This design was run with a modified .lib file in place of the original IHP SG13G2 PDK's. Gate delays, capacitances and power were changed (see the excerpt below), so these are not the results of the original IHP SG13G2. The PDK's .lef, .gds and wire RC files are unchanged.

### src/rtl/rsa_modexp_pkg.sv
`default_nettype none
// ============================================================================
// rsa_modexp_pkg : shared width defaults and FSM encoding for rsa_modexp
// Rev 1.0
// ============================================================================
package rsa_modexp_pkg;

  localparam int DEFAULT_WIDTH = 32;

  // Modulus, message and exponent are all twice the prime width.
  function automatic int modulus_width(input int prime_width);
    return 2 * prime_width;
  endfunction

  typedef enum logic [2:0] {
    S_IDLE  = 3'd0,
    S_CHECK = 3'd1,
    S_MUL   = 3'd2,
    S_NEXT  = 3'd3,
    S_DONE  = 3'd4
  } state_e;

endpackage
`default_nettype wire

### src/rtl/rsa_modexp_mod_mult.sv
`default_nettype none
// ============================================================================
// mod_mult : fixed MW-cycle interleaved (MSB-first) modular multiplier, p = a*b mod n
// Rev 1.0
// ============================================================================
module mod_mult #(
  parameter int MW = 64
) (
  input  logic          clk,
  input  logic          reset,
  input  logic          start,
  input  logic [MW-1:0] a,
  input  logic [MW-1:0] b,
  input  logic [MW-1:0] n,
  output logic          done,
  output logic [MW-1:0] p
);

  localparam int JW = $clog2(MW);

  logic [MW+1:0] acc_q, acc_d;
  logic [JW-1:0] j_q, j_d;
  logic          run_q, run_d;
  logic          done_q, done_d;
  logic [MW+1:0] n_ext, t0, t1, t2;

  // a, b and n are read directly and must stay stable (and below n) while running.
  always_comb begin
    n_ext  = {2'b00, n};
    t0     = (acc_q << 1) + (a[j_q] ? {2'b00, b} : '0);
    t1     = (t0 >= n_ext) ? (t0 - n_ext) : t0;
    t2     = (t1 >= n_ext) ? (t1 - n_ext) : t1;
    acc_d  = acc_q;
    j_d    = j_q;
    run_d  = run_q;
    done_d = 1'b0;
    if (start) begin
      acc_d = '0;
      j_d   = JW'(MW - 1);
      run_d = 1'b1;
    end else if (run_q) begin
      acc_d = t2;
      j_d   = j_q - 1'b1;
      if (j_q == '0) begin
        run_d  = 1'b0;
        done_d = 1'b1;
      end
    end
  end

  always_ff @(posedge clk or negedge reset) begin
    if (!reset) begin
      acc_q  <= '0;
      j_q    <= '0;
      run_q  <= 1'b0;
      done_q <= 1'b0;
    end else begin
      acc_q  <= acc_d;
      j_q    <= j_d;
      run_q  <= run_d;
      done_q <= done_d;
    end
  end

  assign done = done_q;
  assign p    = acc_q[MW-1:0];

endmodule
`default_nettype wire

### src/rtl/rsa_modexp.sv
`default_nettype none
// ============================================================================
// rsa_modexp : constant-time right-to-left square-and-multiply, result = msg^exp mod n
// Rev 1.0
// ============================================================================
module rsa_modexp
  import rsa_modexp_pkg::*;
#(
  parameter int WIDTH = DEFAULT_WIDTH
) (
  input  logic                 clk,
  input  logic                 reset,
  input  logic                 start,
  input  logic [2*WIDTH-1:0]   msg,
  input  logic [2*WIDTH-1:0]   exp,
  input  logic [2*WIDTH-1:0]   n,
  output logic                 busy,
  output logic                 done,
  output logic                 error,
  output logic [2*WIDTH-1:0]   result
);

  localparam int MW = modulus_width(WIDTH);
  localparam int IW = $clog2(MW);

  state_e        state_q, state_d;
  logic [MW-1:0] msg_q, msg_d;
  logic [MW-1:0] exp_q, exp_d;
  logic [MW-1:0] n_q, n_d;
  logic [MW-1:0] acc_q, acc_d;
  logic [MW-1:0] base_q, base_d;
  logic [MW-1:0] result_q, result_d;
  logic          error_q, error_d;
  logic [IW-1:0] idx_q, idx_d;
  logic [IW-1:0] cnt_q, cnt_d;
  logic          mul_start;
  logic          mul_done, sqr_done;
  logic [MW-1:0] p_mul, p_sqr;

  always_comb begin
    state_d   = state_q;
    msg_d     = msg_q;
    exp_d     = exp_q;
    n_d       = n_q;
    acc_d     = acc_q;
    base_d    = base_q;
    result_d  = result_q;
    error_d   = error_q;
    idx_d     = idx_q;
    cnt_d     = cnt_q;
    mul_start = 1'b0;
    case (state_q)
      S_IDLE: begin
        if (start) begin
          msg_d    = msg;
          exp_d    = exp;
          n_d      = n;
          result_d = '0;
          error_d  = 1'b0;
          state_d  = S_CHECK;
        end
      end
      S_CHECK: begin
        if ((n_q[MW-1:1] == '0) || (msg_q >= n_q)) begin
          error_d  = 1'b1;
          result_d = '0;
          state_d  = S_DONE;
        end else begin
          acc_d     = MW'(1);
          base_d    = msg_q;
          idx_d     = '0;
          cnt_d     = '0;
          mul_start = 1'b1;
          state_d   = S_MUL;
        end
      end
      S_MUL: begin
        cnt_d = cnt_q + 1'b1;
        if (cnt_q == IW'(MW - 1)) state_d = S_NEXT;
      end
      S_NEXT: begin
        if (mul_done && sqr_done) begin
          acc_d  = exp_q[idx_q] ? p_mul : acc_q;
          base_d = p_sqr;
          idx_d  = idx_q + 1'b1;
          if (idx_q == IW'(MW - 1)) begin
            result_d = acc_d;
            state_d  = S_DONE;
          end else begin
            cnt_d     = '0;
            mul_start = 1'b1;
            state_d   = S_MUL;
          end
        end
      end
      S_DONE:  state_d = S_IDLE;
      default: state_d = S_IDLE;
    endcase
  end

  always_ff @(posedge clk or negedge reset) begin
    if (!reset) begin
      state_q  <= S_IDLE;
      msg_q    <= '0;
      exp_q    <= '0;
      n_q      <= '0;
      acc_q    <= '0;
      base_q   <= '0;
      result_q <= '0;
      error_q  <= 1'b0;
      idx_q    <= '0;
      cnt_q    <= '0;
    end else begin
      state_q  <= state_d;
      msg_q    <= msg_d;
      exp_q    <= exp_d;
      n_q      <= n_d;
      acc_q    <= acc_d;
      base_q   <= base_d;
      result_q <= result_d;
      error_q  <= error_d;
      idx_q    <= idx_d;
      cnt_q    <= cnt_d;
    end
  end

  // Multiply and square run in lockstep on the operands held in acc_q/base_q.
  mod_mult #(.MW(MW)) u_mul (
    .clk   (clk),
    .reset (reset),
    .start (mul_start),
    .a     (acc_q),
    .b     (base_q),
    .n     (n_q),
    .done  (mul_done),
    .p     (p_mul)
  );

  mod_mult #(.MW(MW)) u_sqr (
    .clk   (clk),
    .reset (reset),
    .start (mul_start),
    .a     (base_q),
    .b     (base_q),
    .n     (n_q),
    .done  (sqr_done),
    .p     (p_sqr)
  );

  assign busy   = (state_q != S_IDLE);
  assign done   = (state_q == S_DONE);
  assign error  = error_q;
  assign result = result_q;

endmodule
`default_nettype wire
### config.mk
export PLATFORM = ihp-sg13g2
export DESIGN_NAME = rsa_modexp
export DESIGN_NICKNAME = d
export VERILOG_FILES = /design/src/rtl/rsa_modexp_pkg.sv /design/src/rtl/rsa_modexp_mod_mult.sv /design/src/rtl/rsa_modexp.sv
export SDC_FILE = /design/constraint.sdc
export NUM_CORES = 2
export LEC_CHECK = 0
export ABC_AREA = 0
export BUFFER_PORTS_ARGS = -buffer_cell sg13g2_buf_2
export CORE_ASPECT_RATIO = 1.5
export CORE_MARGIN = 18
export CORE_UTILIZATION = 30
export CTS_CLUSTER_SIZE = 7
export DETAILED_ROUTE_END_ITERATION = 12
export GPL_ROUTABILITY_DRIVEN = 0
export GPL_TIMING_DRIVEN = 0
export LIB_FILES = /design/modified/sg13g2_stdcell_typ_1p20V_25C.lib
export PLACE_DENSITY = 0.47
export SLEW_MARGIN = 10
export SYNTH_ARGS = -nofsm -noshare
export SYNTH_HDL_FRONTEND = slang
export SYNTH_SLANG_ARGS = --single-unit
### constraint.sdc
create_clock -name clk -period 7.1 [get_ports clk]
set_input_delay 1.42 -clock clk [delete_from_list [all_inputs] [get_ports clk]]
set_output_delay 1.42 -clock clk [all_outputs]
set_load 0.01 [all_outputs]
### ihp-sg13g2_excerpts/config.mk
# Some lines of ihp-sg13g2/config.mk
# The design's config.mk overrides what is set with ?=.
export DONT_USE_CELLS += \
sg13g2_lgcp_1 \
sg13g2_sighold \
sg13g2_slgcp_1 \
sg13g2_dfrbp_2
export CORE_MARGIN ?= 17.5
export PLACE_DENSITY ?= 0.65
export MIN_ROUTING_LAYER    ?= Metal2
export MAX_ROUTING_LAYER    ?= Metal5
### ihp-sg13g2_excerpts/tech.lef
# Some lines of ihp-sg13g2/lef/sg13g2_tech.lef
LAYER Metal2
  TYPE ROUTING ;
  DIRECTION VERTICAL ;
  PITCH 0.48 ;
  WIDTH 0.20 ;
END Metal2
LAYER Metal3
  TYPE ROUTING ;
  DIRECTION HORIZONTAL ;
  PITCH 0.42 ;
  WIDTH 0.20 ;
END Metal3
LAYER Metal4
  TYPE ROUTING ;
  DIRECTION VERTICAL ;
  PITCH 0.48 ;
  WIDTH 0.20 ;
END Metal4
LAYER Metal5
  TYPE ROUTING ;
  DIRECTION HORIZONTAL ;
  PITCH 0.42 ;
  WIDTH 0.20 ;
END Metal5
# Some lines of ihp-sg13g2/lef/sg13g2_stdcell.lef
SITE CoreSite
  CLASS CORE ;
  SIZE 0.48 BY 3.78 ;
END CoreSite
### ihp-sg13g2_excerpts/setRC.tcl
# Some lines of ihp-sg13g2/setRC.tcl
# kohm/um and pF/um, for estimates until the routed wires are extracted.
set_layer_rc -layer Metal2 -resistance 2.53519E-03 -capacitance 1.69121E-04
set_layer_rc -layer Metal3 -resistance 1.54329E-03 -capacitance 1.82832E-04
set_layer_rc -layer Metal4 -resistance 6.31424E-04 -capacitance 1.66454E-04
set_layer_rc -layer Metal5 -resistance 6.84051E-04 -capacitance 8.57431E-05
set_wire_rc -signal -resistance 2.07259E-03 -capacitance 1.73072E-04
set_wire_rc -clock -resistance 2.48603E-03 -capacitance 1.44812E-04
### ihp-sg13g2_excerpts/modified/cells.lib
/* Modified .lib (not the original IHP SG13G2 values) */
/* Excerpt of the modified library that the flow read. It holds, for a selection of cell families,
   the type with the most total area after synthesis. It also covers part of the worst setup path
   after layout. Some of that path's arcs have their delay table, with only the index points near
   the path's slews and loads. Where several tables fit an arc's edges, the slowest sets its delay;
   tables that set no delay on this path are left out. The other tables are samples, cut to their
   first index points. Everything else is left out. */
/* /design/modified/sg13g2_stdcell_typ_1p20V_25C.lib (modified) */
library (sg13g2_stdcell_typ_1p20V_25C) {
  delay_model : table_lookup;
  capacitive_load_unit (1,pf);
  leakage_power_unit : "1pW";
  time_unit : "1ns";
  voltage_unit : "1V";
  input_threshold_pct_fall : 50;
  input_threshold_pct_rise : 50;
  nom_voltage : 1.2;
  output_threshold_pct_fall : 50;
  output_threshold_pct_rise : 50;
  slew_lower_threshold_pct_fall : 20;
  slew_lower_threshold_pct_rise : 20;
  slew_upper_threshold_pct_fall : 80;
  slew_upper_threshold_pct_rise : 80;
  power_lut_template (POWER_7x7ds1) {
    variable_1 : input_transition_time;
    variable_2 : total_output_net_capacitance;
  }
  lu_table_template (TIMING_DELAY_7x7ds1) {
    variable_1 : input_net_transition;
    variable_2 : total_output_net_capacitance;
  }
  power_lut_template (passive_POWER_7x1ds1) {
    variable_1 : input_transition_time;
  }
  cell (sg13g2_a21oi_1) {
    area : 9.072;
    cell_leakage_power : 113.332;
    pin (Y) {
      direction : "output";
      function : "!((A1*A2)+B1)";
    }
    pin (A1) {
      direction : "input";
      capacitance : 0.00343587;
    }
    pin (A2) {
      direction : "input";
      capacitance : 0.00347642;
    }
    pin (B1) {
      direction : "input";
      capacitance : 0.00328125;
    }
  }
  cell (sg13g2_a21oi_2) {
    area : 14.5152;
    pin (Y) {
      direction : "output";
      function : "!((A1*A2)+B1)";
      timing () {
        related_pin : "A2";
        timing_sense : negative_unate;
        timing_type : combinational;
        cell_fall (TIMING_DELAY_7x7ds1) {
          index_1 ("0.0966, 0.174");
          index_2 ("0.001, 0.0468");
          values ( \
            "0.0522124, 0.133237", \
            "0.0658438, 0.157761" \
          );
        }
      }
    }
    pin (A1) {
      direction : "input";
      capacitance : 0.00662687;
    }
    pin (A2) {
      direction : "input";
      capacitance : 0.00693152;
    }
    pin (B1) {
      direction : "input";
      capacitance : 0.00642973;
    }
  }
  cell (sg13g2_and2_1) {
    area : 9.072;
    cell_leakage_power : 195.406;
    pin (X) {
      direction : "output";
      function : "(A*B)";
      timing () {
        related_pin : "B";
        timing_sense : positive_unate;
        timing_type : combinational;
        cell_fall (TIMING_DELAY_7x7ds1) {
          index_1 ("0.0186, 0.0966");
          index_2 ("0.001, 0.0234");
          values ( \
            "0.0669748, 0.128582", \
            "0.106129, 0.168969" \
          );
        }
      }
    }
    pin (A) {
      direction : "input";
      capacitance : 0.00358501;
    }
    pin (B) {
      direction : "input";
      capacitance : 0.00357593;
    }
  }
  cell (sg13g2_buf_1) {
    area : 7.2576;
    cell_leakage_power : 142.309;
    pin (X) {
      direction : "output";
      function : "A";
    }
    pin (A) {
      direction : "input";
      capacitance : 0.00255763;
    }
  }
  cell (sg13g2_buf_8) {
    area : 23.5872;
    pin (X) {
      direction : "output";
      function : "A";
      timing () {
        related_pin : "A";
        timing_sense : positive_unate;
        timing_type : combinational;
        cell_rise (TIMING_DELAY_7x7ds1) {
          index_1 ("0.0186, 0.0966, 0.174, 0.3294");
          index_2 ("0.001, 0.1872");
          values ( \
            "0.0458137, 0.105543", \
            "0.0768164, 0.13751", \
            "0.0969863, 0.15929", \
            "0.126152, 0.192115" \
          );
        }
      }
    }
    pin (A) {
      direction : "input";
      capacitance : 0.00967933;
    }
  }
  cell (sg13g2_dfrbpq_1) {
    area : 48.9888;
    cell_leakage_power : 576.883;
    pin (Q) {
      direction : "output";
      function : "IQ";
    }
    pin (CLK) {
      direction : "input";
      capacitance : 0.00376676;
      internal_power () {
        rise_power (passive_POWER_7x1ds1) {
          index_1 ("0.0186, 0.0966");
          values ( \
            "0.0112677, 0.0108737" \
          );
        }
      }
    }
    pin (D) {
      direction : "input";
      capacitance : 0.00193068;
    }
    pin (RESET_B) {
      direction : "input";
      capacitance : 0.00691786;
    }
    ff (IQ,IQN) {
      clear : "RESET_B'";
      clocked_on : "CLK";
      next_state : "D";
    }
  }
  cell (sg13g2_dfrbpq_2) {
    area : 50.8032;
    pin (Q) {
      direction : "output";
      function : "IQ";
      timing () {
        related_pin : "CLK";
        timing_sense : non_unate;
        timing_type : rising_edge;
        cell_rise (TIMING_DELAY_7x7ds1) {
          index_1 ("0.0186, 0.0966");
          index_2 ("0.001, 0.0468");
          values ( \
            "0.152406, 0.217713", \
            "0.186575, 0.251874" \
          );
        }
      }
    }
    pin (CLK) {
      direction : "input";
      capacitance : 0.00377952;
    }
    pin (D) {
      direction : "input";
      capacitance : 0.00193566;
    }
    pin (RESET_B) {
      direction : "input";
      capacitance : 0.00697778;
    }
    ff (IQ,IQN) {
      clear : "RESET_B'";
      clocked_on : "CLK";
      next_state : "D";
    }
  }
  cell (sg13g2_inv_1) {
    area : 5.4432;
    cell_leakage_power : 53.5527;
    pin (Y) {
      direction : "output";
      function : "!(A)";
      timing () {
        related_pin : "A";
        timing_sense : negative_unate;
        timing_type : combinational;
        cell_rise (TIMING_DELAY_7x7ds1) {
          index_1 ("0.0186, 0.0966, 0.174");
          index_2 ("0.001, 0.0234");
          values ( \
            "0.0160405, 0.0662196", \
            "0.0310701, 0.0993556", \
            "0.0385783, 0.125603" \
          );
        }
      }
    }
    pin (A) {
      direction : "input";
      capacitance : 0.0030395;
    }
  }
  cell (sg13g2_mux2_1) {
    area : 18.144;
    cell_leakage_power : 258.656;
    pin (X) {
      direction : "output";
      function : "(!S*A0)+(S*A1)";
    }
    pin (A0) {
      direction : "input";
      capacitance : 0.00294738;
    }
    pin (A1) {
      direction : "input";
      capacitance : 0.00305769;
    }
    pin (S) {
      direction : "input";
      capacitance : 0.00535333;
    }
  }
  cell (sg13g2_mux4_1) {
    area : 38.1024;
    pin (X) {
      direction : "output";
      function : "(A0*(!S0*!S1))+(A1*(S0*!S1))+(A2*(!S0*S1))+(A3*(S0*S1))";
      timing () {
        related_pin : "S0";
        timing_sense : negative_unate;
        timing_type : combinational;
        when : "(A2 * !A3 * S1)";
        cell_fall (TIMING_DELAY_7x7ds1) {
          index_1 ("0.0186, 0.0966");
          index_2 ("0.001, 0.0234, 0.039");
          values ( \
            "0.122746, 0.173741, 0.199083", \
            "0.14769, 0.198596, 0.224006" \
          );
        }
      }
    }
    pin (A0) {
      direction : "input";
      capacitance : 0.00294934;
    }
    pin (A1) {
      direction : "input";
      capacitance : 0.00292532;
    }
    pin (A2) {
      direction : "input";
      capacitance : 0.00294791;
    }
    pin (A3) {
      direction : "input";
      capacitance : 0.00301338;
    }
    pin (S0) {
      direction : "input";
      capacitance : 0.00874371;
    }
    pin (S1) {
      direction : "input";
      capacitance : 0.00531913;
    }
  }
  cell (sg13g2_nand2_1) {
    area : 7.2576;
    cell_leakage_power : 85.3079;
    pin (Y) {
      direction : "output";
      function : "!(A*B)";
    }
    pin (A) {
      direction : "input";
      capacitance : 0.00308795;
    }
    pin (B) {
      direction : "input";
      capacitance : 0.00318659;
    }
  }
  cell (sg13g2_nand3_1) {
    area : 9.072;
    pin (Y) {
      direction : "output";
      function : "!(A*B*C)";
      timing () {
        related_pin : "B";
        timing_sense : negative_unate;
        timing_type : combinational;
        cell_fall (TIMING_DELAY_7x7ds1) {
          index_1 ("0.0186, 0.0966, 0.174");
          index_2 ("0.001, 0.0234");
          values ( \
            "0.0554474, 0.196189", \
            "0.0824729, 0.231988", \
            "0.100294, 0.264795" \
          );
        }
      }
    }
    pin (A) {
      direction : "input";
      capacitance : 0.00308135;
    }
    pin (B) {
      direction : "input";
      capacitance : 0.00322015;
    }
    pin (C) {
      direction : "input";
      capacitance : 0.00318771;
    }
  }
  cell (sg13g2_nor2_1) {
    area : 7.2576;
    cell_leakage_power : 136.824;
    pin (Y) {
      direction : "output";
      function : "!(A+B)";
    }
    pin (A) {
      direction : "input";
      capacitance : 0.0044698;
    }
    pin (B) {
      direction : "input";
      capacitance : 0.00429102;
    }
  }
  cell (sg13g2_nor3_2) {
    area : 16.3296;
    pin (Y) {
      direction : "output";
      function : "!(A+B+C)";
      timing () {
        related_pin : "B";
        timing_sense : negative_unate;
        timing_type : combinational;
        cell_fall (TIMING_DELAY_7x7ds1) {
          index_1 ("0.0186, 0.0966, 0.174");
          index_2 ("0.001, 0.0468");
          values ( \
            "0.0244364, 0.0742955", \
            "0.0498317, 0.118354", \
            "0.0640108, 0.151994" \
          );
        }
      }
    }
    pin (A) {
      direction : "input";
      capacitance : 0.00846674;
    }
    pin (B) {
      direction : "input";
      capacitance : 0.00845515;
    }
    pin (C) {
      direction : "input";
      capacitance : 0.00819062;
    }
  }
  cell (sg13g2_o21ai_1) {
    area : 9.072;
    cell_leakage_power : 102.578;
    pin (Y) {
      direction : "output";
      function : "!((A1+A2)*B1)";
      timing () {
        related_pin : "A1";
        timing_sense : negative_unate;
        timing_type : combinational;
        cell_rise (TIMING_DELAY_7x7ds1) {
          index_1 ("0.0186, 0.0966");
          index_2 ("0.001, 0.0234");
          values ( \
            "0.0634994, 0.212446", \
            "0.0905809, 0.24323" \
          );
        }
      }
      internal_power () {
        related_pin : "B1";
        rise_power (POWER_7x7ds1) {
          index_1 ("0.0186, 0.0966");
          index_2 ("0.001, 0.0234");
          values ( \
            "0.00105295, 0.00137225", \
            "0.00095759, 0.0012255" \
          );
        }
      }
    }
    pin (A1) {
      direction : "input";
      capacitance : 0.00461902;
    }
    pin (A2) {
      direction : "input";
      capacitance : 0.00457662;
    }
    pin (B1) {
      direction : "input";
      capacitance : 0.00439719;
    }
  }
  cell (sg13g2_or2_1) {
    area : 9.072;
    cell_leakage_power : 127.533;
    pin (X) {
      direction : "output";
      function : "(A+B)";
      timing () {
        related_pin : "A";
        timing_sense : positive_unate;
        timing_type : combinational;
        cell_rise (TIMING_DELAY_7x7ds1) {
          index_1 ("0.0186, 0.0966");
          index_2 ("0.001, 0.0234, 0.039");
          values ( \
            "0.0332564, 0.0721812, 0.0978067", \
            "0.0551829, 0.0944165, 0.120073" \
          );
        }
      }
    }
    pin (A) {
      direction : "input";
      capacitance : 0.00313531;
    }
    pin (B) {
      direction : "input";
      capacitance : 0.00291734;
    }
  }
  cell (sg13g2_xnor2_1) {
    area : 14.5152;
    cell_leakage_power : 309.68;
    pin (Y) {
      direction : "output";
      function : "!(A^B)";
      timing () {
        related_pin : "A";
        timing_sense : non_unate;
        timing_type : combinational;
        cell_rise (TIMING_DELAY_7x7ds1) {
          index_1 ("0.174, 0.3294, 0.6408");
          index_2 ("0.001, 0.0234");
          values ( \
            "0.0841901, 0.209412", \
            "0.103598, 0.251185", \
            "0.128073, 0.318319" \
          );
        }
      }
      internal_power () {
        related_pin : "B";
        rise_power (POWER_7x7ds1) {
          index_1 ("0.0186, 0.0966, 0.174");
          index_2 ("0.001, 0.0234, 0.039");
          values ( \
            "0.00525008, 0.00522826, 0.00510915", \
            "0.00502753, 0.00513158, 0.00510629", \
            "0.00503121, 0.00514078, 0.00510449" \
          );
        }
      }
    }
    pin (A) {
      direction : "input";
      capacitance : 0.00697102;
    }
    pin (B) {
      direction : "input";
      capacitance : 0.0063095;
    }
  }
}
(results with the modified .lib)
Word-level counts from Yosys, hierarchy flattened. Cells that the tools add are included.

Flip-flop bits (word level): 546. Logic and storage cells: 131. Input port bits: 195.

Magnitude comparators: 8. $add $sub $neg: 10. Equality and inequality tests: 13. Multiplexer cells: 63. Reductions and logical operators: 19.

Operator list (number): $mux W64 (11); $mux W65 (6); $ge A66 B64 Y1 (4); $pmux W64 S2 (2); $pmux W64 S3 (1); $add A66 B64 Y66 (2); $mux W66 (2); $sub A66 B64 Y66 (2); $sub A65 B64 Y65 (2); $ge A64 B64 Y1 (1); $logic_not A63 Y1 (1); $mux W6 (8); $lt A6 B7 Y1 const B (3); $mux W1 (20); $bmux W1 S6 (3); $pmux W6 S3 (1); $mux W3 (5); $ne A2 B2 Y1 const B (7); $add A6 B1 Y6 const B (2); $eq A6 B6 Y1 const B (2); $logic_not A6 Y1 (2); $pmux W3 S4 (1); $pmux W6 S2 (1); $sub A6 B1 Y6 const B (2); other kinds (13) (22).

Depth between registers and ports, before layout.
Depth after elaboration: 10. Gate-level depth with buffers: 78. Gate-level depth less buffers: 52.

Modules after synthesis. From an unflattened synthesis, not the netlist that was laid out.

Cell total of the unflattened synthesis: 10513. Area total of the unflattened synthesis: 127436.4 µm².

By module, submodules not included: mod_mult (cells each 4361, sequential area each 3576.2 µm², area an instance 45990.9 µm², instances 2); rsa_modexp (cells each 1791, sequential area each 19595.5 µm², area an instance 35454.5 µm², instances 1).

Worst setup path before layout. OpenSTA, ideal clock, no wires.

Kind: flip-flop to flip-flop. Start point: register u_mul.j_q[2]. End point: register u_mul.acc_q[6]. Stages on the path, launching flop included: 76. Data arrival time: 6.939 ns. Setup slack: 0.049 ns. Period minus slack after synthesis: 7.051 ns. Path buffers: 24. Required time: 6.989 ns. Cell sequence: dfrbpq_1 buf_8 buf_16 buf_16 mux4_1 mux2_1 mux2_1 a221oi_1 buf_8 or2_2 buf_8 buf_16 buf_8 a21oi_1 o21ai_1 and4_1 a21oi_2 nor4_2 [... 40 more ...] buf_8 a21oi_2 o21ai_1 buf_2 a21oi_2 nor3_2 o21ai_1 a22oi_1 buf_8 nor3_2 buf_8 and2_1 buf_4 buf_8 a221oi_1 xnor2_1 a21oi_1 nor2_2.

Word-level cells in the longest chain between the ends: 10. Elaborated cells on any way between the ends: 12. Classes of those cells: 3 x add/sub; 2 x order compare; 7 x mux.

RTL lines: start: declaration (line rsa_modexp_mod_mult.sv:22) `logic [JW-1:0] j_q, j_d;`; start signal: assignment (line rsa_modexp_mod_mult.sv:59) `j_q <= j_d;`; $bmux W1 S6 (*) (line rsa_modexp_mod_mult.sv:30) `t0 = (acc_q << 1) + (a[j_q] ? {2'b00, b} : '0);`; $mux W1 (implied by the code) (*) (line rsa_modexp_mod_mult.sv:30); $mux W64 (*) (line rsa_modexp_mod_mult.sv:30); $add A66 B64 Y66 (*) (line rsa_modexp_mod_mult.sv:30); $sub A66 B64 Y66 or $ge A66 B64 Y1 (tied branches) (line rsa_modexp_mod_mult.sv:31) `t1 = (t0 >= n_ext) ? (t0 - n_ext) : t0;`; $mux W66 (*) (line rsa_modexp_mod_mult.sv:31); $sub A65 B64 Y65 or $ge A66 B64 Y1 (tied branches) (line rsa_modexp_mod_mult.sv:32) `t2 = (t1 >= n_ext) ? (t1 - n_ext) : t1;`; $mux W65 (*) (line rsa_modexp_mod_mult.sv:32); $mux W65 (*) (line rsa_modexp_mod_mult.sv:41) `end else if (run_q) begin`; $mux W65 (*) (line rsa_modexp_mod_mult.sv:37) `if (start) begin`; end signal: assignment (line rsa_modexp_mod_mult.sv:53) `acc_q <= '0;`; end signal: assignment (line rsa_modexp_mod_mult.sv:58) `acc_q <= acc_d;`; end: declaration (line rsa_modexp_mod_mult.sv:21) `logic [MW+1:0] acc_q, acc_d;`.

Every way passes the cells marked *; elsewhere a longest branch is shown, timed or not. The select of a mux whose other input is x is not followed. A chain may end at the register's enable or synchronous reset.

Worst setup path after layout. Ends and elaborated chain as after synthesis.

The excerpt's cells in the synthesized netlist.
Cells by type: dfrbpq_1 (number 546, area of all instances 26747.9 µm²); xnor2_1 (number 728, area of all instances 10567.1 µm²); o21ai_1 (number 995, area of all instances 9026.6 µm²); nor2_1 (number 1046, area of all instances 7591.4 µm²); nand2_1 (number 994, area of all instances 7214.1 µm²); mux2_1 (number 368, area of all instances 6677.0 µm²); a21oi_1 (number 707, area of all instances 6413.9 µm²); buf_1 (number 790, area of all instances 5733.5 µm²); inv_1 (number 445, area of all instances 2422.2 µm²); nand3_1 (number 238, area of all instances 2159.1 µm²); and2_1 (number 214, area of all instances 1941.4 µm²); mux4_1 (number 48, area of all instances 1828.9 µm²); buf_8 (number 49, area of all instances 1155.8 µm²); or2_1 (number 122, area of all instances 1106.8 µm²); a21oi_2 (number 16, area of all instances 232.2 µm²); nor3_2 (number 12, area of all instances 196.0 µm²); types not in the excerpt (27) (number 2261, area of all instances 26515.0 µm²); all cells (number 9579, area of all instances 117528.9 µm²).

Worst setup path after layout, arc by arc. Loads are pin plus wire capacitance. Wire resistance can move a delay away from a plain table lookup.

Kind: flip-flop to flip-flop. Clock arrival at the launching flip-flop: 0.3346 ns.

Arcs: dfrbpq_2 (arc CLK -> Q, edge in and out rise -> rise, input wire delay 0.0000 ns, input transition 0.0235 ns, load capacitance 0.0303 pF, arc delay 0.1959 ns, output arrival 0.5306 ns); buf_16 (arc A -> X, edge in and out rise -> rise, input wire delay 0.0007 ns, input transition 0.0660 ns, load capacitance 0.0374 pF, arc delay 0.0704 ns, output arrival 0.6017 ns); buf_16 (arc A -> X, edge in and out rise -> rise, input wire delay 0.0009 ns, input transition 0.0206 ns, load capacitance 0.1022 pF, arc delay 0.0612 ns, output arrival 0.6638 ns); buf_16 (arc A -> X, edge in and out rise -> rise, input wire delay 0.0044 ns, input transition 0.0322 ns, load capacitance 0.0392 pF, arc delay 0.0573 ns, output arrival 0.7256 ns); buf_16 (arc A -> X, edge in and out rise -> rise, input wire delay 0.0008 ns, input transition 0.0196 ns, load capacitance 0.0845 pF, arc delay 0.0594 ns, output arrival 0.7857 ns); mux4_1 (arc S0 -> X, edge in and out rise -> fall, input wire delay 0.0016 ns, input transition 0.0277 ns, load capacitance 0.0165 pF, arc delay 0.1606 ns, output arrival 0.9480 ns); nand2b_2 (arc B -> Y, edge in and out fall -> rise, input wire delay 0.0004 ns, input transition 0.0510 ns, load capacitance 0.0049 pF, arc delay 0.0358 ns, output arrival 0.9841 ns); nand3_1 (arc B -> Y, edge in and out rise -> fall, input wire delay 0.0000 ns, input transition 0.0319 ns, load capacitance 0.0042 pF, arc delay 0.0806 ns, output arrival 1.0647 ns); a221oi_1 (arc B2 -> Y, edge in and out fall -> rise, input wire delay 0.0000 ns, input transition 0.0756 ns, load capacitance 0.0147 pF, arc delay 0.1908 ns, output arrival 1.2556 ns); buf_8 (arc A -> X, edge in and out rise -> rise, input wire delay 0.0002 ns, input transition 0.1840 ns, load capacitance 0.0427 pF, arc delay 0.1120 ns, output arrival 1.3679 ns); buf_16 (arc A -> X, edge in and out rise -> rise, input wire delay 0.0027 ns, input transition 0.0333 ns, load capacitance 0.0671 pF, arc delay 0.0618 ns, output arrival 1.4324 ns); buf_8 (arc A -> X, edge in and out rise -> rise, input wire delay 0.0003 ns, input transition 0.0246 ns, load capacitance 0.0247 pF, arc delay 0.0556 ns, output arrival 1.4884 ns); [... 63 more ...]; buf_16 (arc A -> X, edge in and out rise -> rise, input wire delay 0.0006 ns, input transition 0.0260 ns, load capacitance 0.0246 pF, arc delay 0.0526 ns, output arrival 8.4709 ns); nor3_2 (arc B -> Y, edge in and out rise -> fall, input wire delay 0.0002 ns, input transition 0.0167 ns, load capacitance 0.0101 pF, arc delay 0.0336 ns, output arrival 8.5047 ns); buf_8 (arc A -> X, edge in and out fall -> fall, input wire delay 0.0000 ns, input transition 0.0382 ns, load capacitance 0.0960 pF, arc delay 0.0821 ns, output arrival 8.5869 ns); and2_1 (arc B -> X, edge in and out fall -> fall, input wire delay 0.0086 ns, input transition 0.0462 ns, load capacitance 0.0143 pF, arc delay 0.1176 ns, output arrival 8.7130 ns); buf_8 (arc A -> X, edge in and out fall -> fall, input wire delay 0.0003 ns, input transition 0.0683 ns, load capacitance 0.0246 pF, arc delay 0.0779 ns, output arrival 8.7912 ns); buf_16 (arc A -> X, edge in and out fall -> fall, input wire delay 0.0003 ns, input transition 0.0213 ns, load capacitance 0.0351 pF, arc delay 0.0576 ns, output arrival 8.8491 ns); buf_16 (arc A -> X, edge in and out fall -> fall, input wire delay 0.0009 ns, input transition 0.0184 ns, load capacitance 0.0689 pF, arc delay 0.0602 ns, output arrival 8.9102 ns); buf_1 (arc A -> X, edge in and out fall -> fall, input wire delay 0.0053 ns, input transition 0.0246 ns, load capacitance 0.0059 pF, arc delay 0.0551 ns, output arrival 8.9706 ns); a221oi_1 (arc C1 -> Y, edge in and out fall -> rise, input wire delay 0.0001 ns, input transition 0.0227 ns, load capacitance 0.0236 pF, arc delay 0.1751 ns, output arrival 9.1458 ns); xnor2_1 (arc A -> Y, edge in and out rise -> rise, input wire delay 0.0006 ns, input transition 0.2640 ns, load capacitance 0.0104 pF, arc delay 0.1535 ns, output arrival 9.2999 ns); a21oi_2 (arc A2 -> Y, edge in and out rise -> fall, input wire delay 0.0002 ns, input transition 0.1143 ns, load capacitance 0.0100 pF, arc delay 0.0716 ns, output arrival 9.3717 ns); nor2_2 (arc B -> Y, edge in and out fall -> rise, input wire delay 0.0001 ns, input transition 0.0879 ns, load capacitance 0.0057 pF, arc delay 0.0623 ns, output arrival 9.4341 ns).

Data arrival time: 9.4341 ns. Required time: 7.3084 ns. Setup slack: -2.1257 ns.

(results with the modified .lib)
==> impl_metrics.csv <==
group,metric,value,unit
synthesis,ys_warn_count,1,
worst_setup_path,cp.required,7310,ps
run_status,status,"finished with violations",
place,place_ws,-10520,ps
power,p_sw_frac,0.1964,
worst_setup_path,crit_end,"u_mul.acc_q[6]$_DFFE_PN0P_",
route,vias,81879,
power,p_int,6073,uW
clocking,cts.sinks,546,
worst_setup_path,reg2reg_to,"u_mul.acc_q[6]$_DFFE_PN0P_",
worst_setup_path,reg2reg_from,"u_mul.j_q[2]$_DFFE_PN0P_",
sta,rsz0062_at_grt,"yes",
final_layout,nNetsFinal,11445,
synthesis,syn_area,0.1175,sq mm
final_layout,fill_cells,26041,
clocking,path_clk_slew,20,ps
sta,skew,22.96,ps
place,portBuffers,261,
power,p_clk_frac,0.425,
worst_setup_path,critPathSlowestCell,"nor4_2",
grt,grt.overflow.total,0,
synthesis,syn_area_per_cell,12.27,sq um
die,core,0.3900,sq mm
clocking,cts_root_buf,"buf_16",
synthesis,ys_seq_area_frac,0.2276,
worst_setup_path,end_kind,"register",
die,die_h,802.6,um
sta,drv_slew,0,
sta,setup_viol,130,
power,power.switching,1489,uW
flow_run,maxCapViolations,0,
final_layout,syn_to_final_growth,21.67,%
clocking,ctsHoldBuffers,0,
route,highest_layer,"Metal5",
sta,fanout_violations,2,
clocking,worstSkewPairLatency,340,ps
power,pwr-share-comb,0.014,
power,power.density,53.01,mW/mm^2
synthesis,synthCells,9579,
route,ant_nets,0,
final_layout,final_cell_mix,"buf_1, o21ai_1, nor2_1",
die,io_pins,262,
final_layout,drive_gt1_frac,0.1385,
sta,setup_ws,-2126,ps
sta,clock.fmax,108.4,MHz
worst_setup_path,crit_fanout,8,
synthesis,ys_types,43,
route,dr.pass1.iters,5,
min_path,hp-class,"register to register",
sta,whs,253.8,ps
final_layout,final_common_cell,"buf_1",
synthesis,syn-num-nets,9774,
worst_setup_path,r2r_cells,86,
sta,post-route-period-util,1.299,
sta,max_slew.worst_pin.slew,1462,ps
worst_setup_path,cp-start-kind,"register",
sta,finalHoldViolations,0,
sta,relSlewSlack,0.4170,
worst_setup_path,max_stage_delay,330,ps
grt,grt_pass1_vias,71401,
clocking,cts_tree,"built",
grt,grtUsageTotal,0.1500,
power,peakVddDrop,0.003285,V
grt,antenna_found_initial,20,
route,viasPerCell,7.274,
power,power.leakage,18.78,uW
grt,grt_pass1_wl,702100,um
clocking,cts_buffers,103,
die,rows,202,
route,routed-wl-metal3,194700,um
grt,grt_max_degree,9,
run_status,violations,"max-fanout violations, negative setup slack",
route,drt-initial-drc-count,10235,
worst_setup_path,crit_path_start,"u_mul.j_q[2]$_DFFE_PN0P_",
route,route.metal4.wl,87680,um
route,wl_metal2,250800,um
worst_setup_path,rrSetupSlack,-2130,ps
worst_setup_path,crit_arrival,9430,ps
worst_setup_path,path_common_cell,"o21ai_1",
synthesis,ys_ff_latch,546,
worst_setup_path,criticalPathCategory,"register to register",
route,wl_per_cell,47.56,um
die,die_x,547.1,um
power,power_frac_seq,0.561,
clocking,htree_levels,4,
die,die_area,0.4391,sq mm
route,drc,0,
die,start_util,0.3014,
sta,layout_min_cycle_time,9226,ps
place,hpwl,445400,um
route,wl,535400,um
clocking,cts.path.max_buffers,4,
die,well_tap_count,0,
==> power by group through the flow <==
stage	Combinational, uW	Clock, uW	Sequential, uW
4_1_cts	112	3200	4250
3_3_place_gp	91.5	0	4410
2_1_floorplan	1.49	0	4280
3_5_place_dp	112	0	4280
6_report	110	3220	4250
5_1_grt	119	3330	4250
==> stage by stage <==
| stage | total power, uW | util | TNS [ps] | instance area (sq um) | cells |
|---|---|---|---|---|---|
| floorplan | 4285 | - | 0 | 117500 | 9579 |
| global placement | 4505 | 0.3075 | -2014950 | 119900 | 9840 |
| detailed placement | 4392 | 0.3208 | -1169660 | 125100 | 10553 |
| CTS | 7563 | 0.3430 | -356640 | 133800 | 10849 |
| global route | 7702 | 0.3667 | -329300 | 143000 | 11252 |
| finish | 7581 | 0.3667 | -241410 | 143000 | 11257 |
==> synthesized netlist by cell type, drive strengths merged <==
cell / number / area share
dfrbpq: 546 / 0.23
or2: 123 / 0.0095
o21ai: 995 / 0.077
nand2b: 156 / 0.012
nor2b: 166 / 0.013
nor2: 1067 / 0.067
nand4: 82 / 0.0076
nor3: 187 / 0.015
nand2: 1000 / 0.062
nand3b: 55 / 0.0059
xnor2: 728 / 0.090
and3: 60 / 0.0065
or3: 58 / 0.0063
mux4: 48 / 0.016
inv: 447 / 0.021
nor4: 120 / 0.012
a22oi: 305 / 0.028
nand3: 238 / 0.018
xor2: 176 / 0.022
a21oi: 723 / 0.057
a221oi: 195 / 0.024
or4: 44 / 0.0054
and4: 26 / 0.0032
a21o: 208 / 0.023
mux2: 368 / 0.057
and2: 214 / 0.017
buf: 1244 / 0.10
==> worst max-delay path, delay by kind of cell (launching register included) <==
family	cells	cell delay [ps]
AOI/OAI and AO/OA	31	3680
xor gates and xnor gates	3	420
buffers and inverters	34	2940
DFF	1	200
muxes	1	160
and+or+nand+nor	17	1640
==> final cells by class <==
class	instances	area (sq um)	area share
Multi-Input combinational cell	7342	77850	0.5443
Sequential cell	546	26750	0.1871
Timing Repair Buffer	1588	17740	0.1241
Buffer	1222	13430	0.09391
Clock buffer	105	4763	0.03330
Inverter	447	2440	0.01706
Antenna cell	7	38.10	0.0002664
==> logic make-up (layout without fill, tap and decap cells) <==
family | count (synthesis) | after routing | synth area share
multiplexers | 416 | 416 | 0.07237
flip-flops | 546 | 546 | 0.2276
other | 0 | 7 | 0
AO/OA/AOI/OAI | 2426 | 2426 | 0.2081
buffers and inverters | 1691 | 3362 | 0.1205
AND/OR/NAND/NOR | 3596 | 3596 | 0.2598
XOR/XNOR | 904 | 904 | 0.1116
==> metal layers <==
layer   track usage  vias to the layer above
Metal5     0.001387                        -
Metal3       0.1964                     6224
Metal4      0.04384                      176
Metal1            -                    36131
Metal2       0.3781                    39348
==> sequential cells by signal (all words and copies together) (netlist names) <==
name,cells
u_mul.j_q,6
exp_q,64
u_sqr.acc_q,65
u_sqr.j_q,6
idx_q,6
u_mul.acc_q,65
u_sqr.done,1
state_q,3
acc_q,64
u_mul.done,1
result,64
cnt_q,6
n_q,64
base_q,64
u_sqr.run_q,1
error,1
u_mul.run_q,1
msg_q,64
==> repair_timing <==
action	4_1_cts	5_1_grt
setup buffers	195	456
pin swaps	131	399
resized for setup	444	622
endpoints found under the setup margin	249	351
endpoints found under the hold margin	0	0
==> worst min-delay path by stage <==
stage	startpoint	endpoint	slack, ps	cells past startpoint
2_1_floorplan	exp_q[13]$_DFFE_PN0P_	exp_q[13]$_DFFE_PN0P_	240	1
3_3_place_gp	exp_q[37]$_DFFE_PN0P_	exp_q[37]$_DFFE_PN0P_	250	1
3_5_place_dp	exp_q[5]$_DFFE_PN0P_	exp_q[5]$_DFFE_PN0P_	250	1
4_1_cts	exp_q[6]$_DFFE_PN0P_	exp_q[6]$_DFFE_PN0P_	260	1
5_1_grt	exp_q[5]$_DFFE_PN0P_	exp_q[5]$_DFFE_PN0P_	260	1
6_report	exp_q[6]$_DFFE_PN0P_	exp_q[6]$_DFFE_PN0P_	250	1
Note: power is estimated with default switching activity, not from simulation.
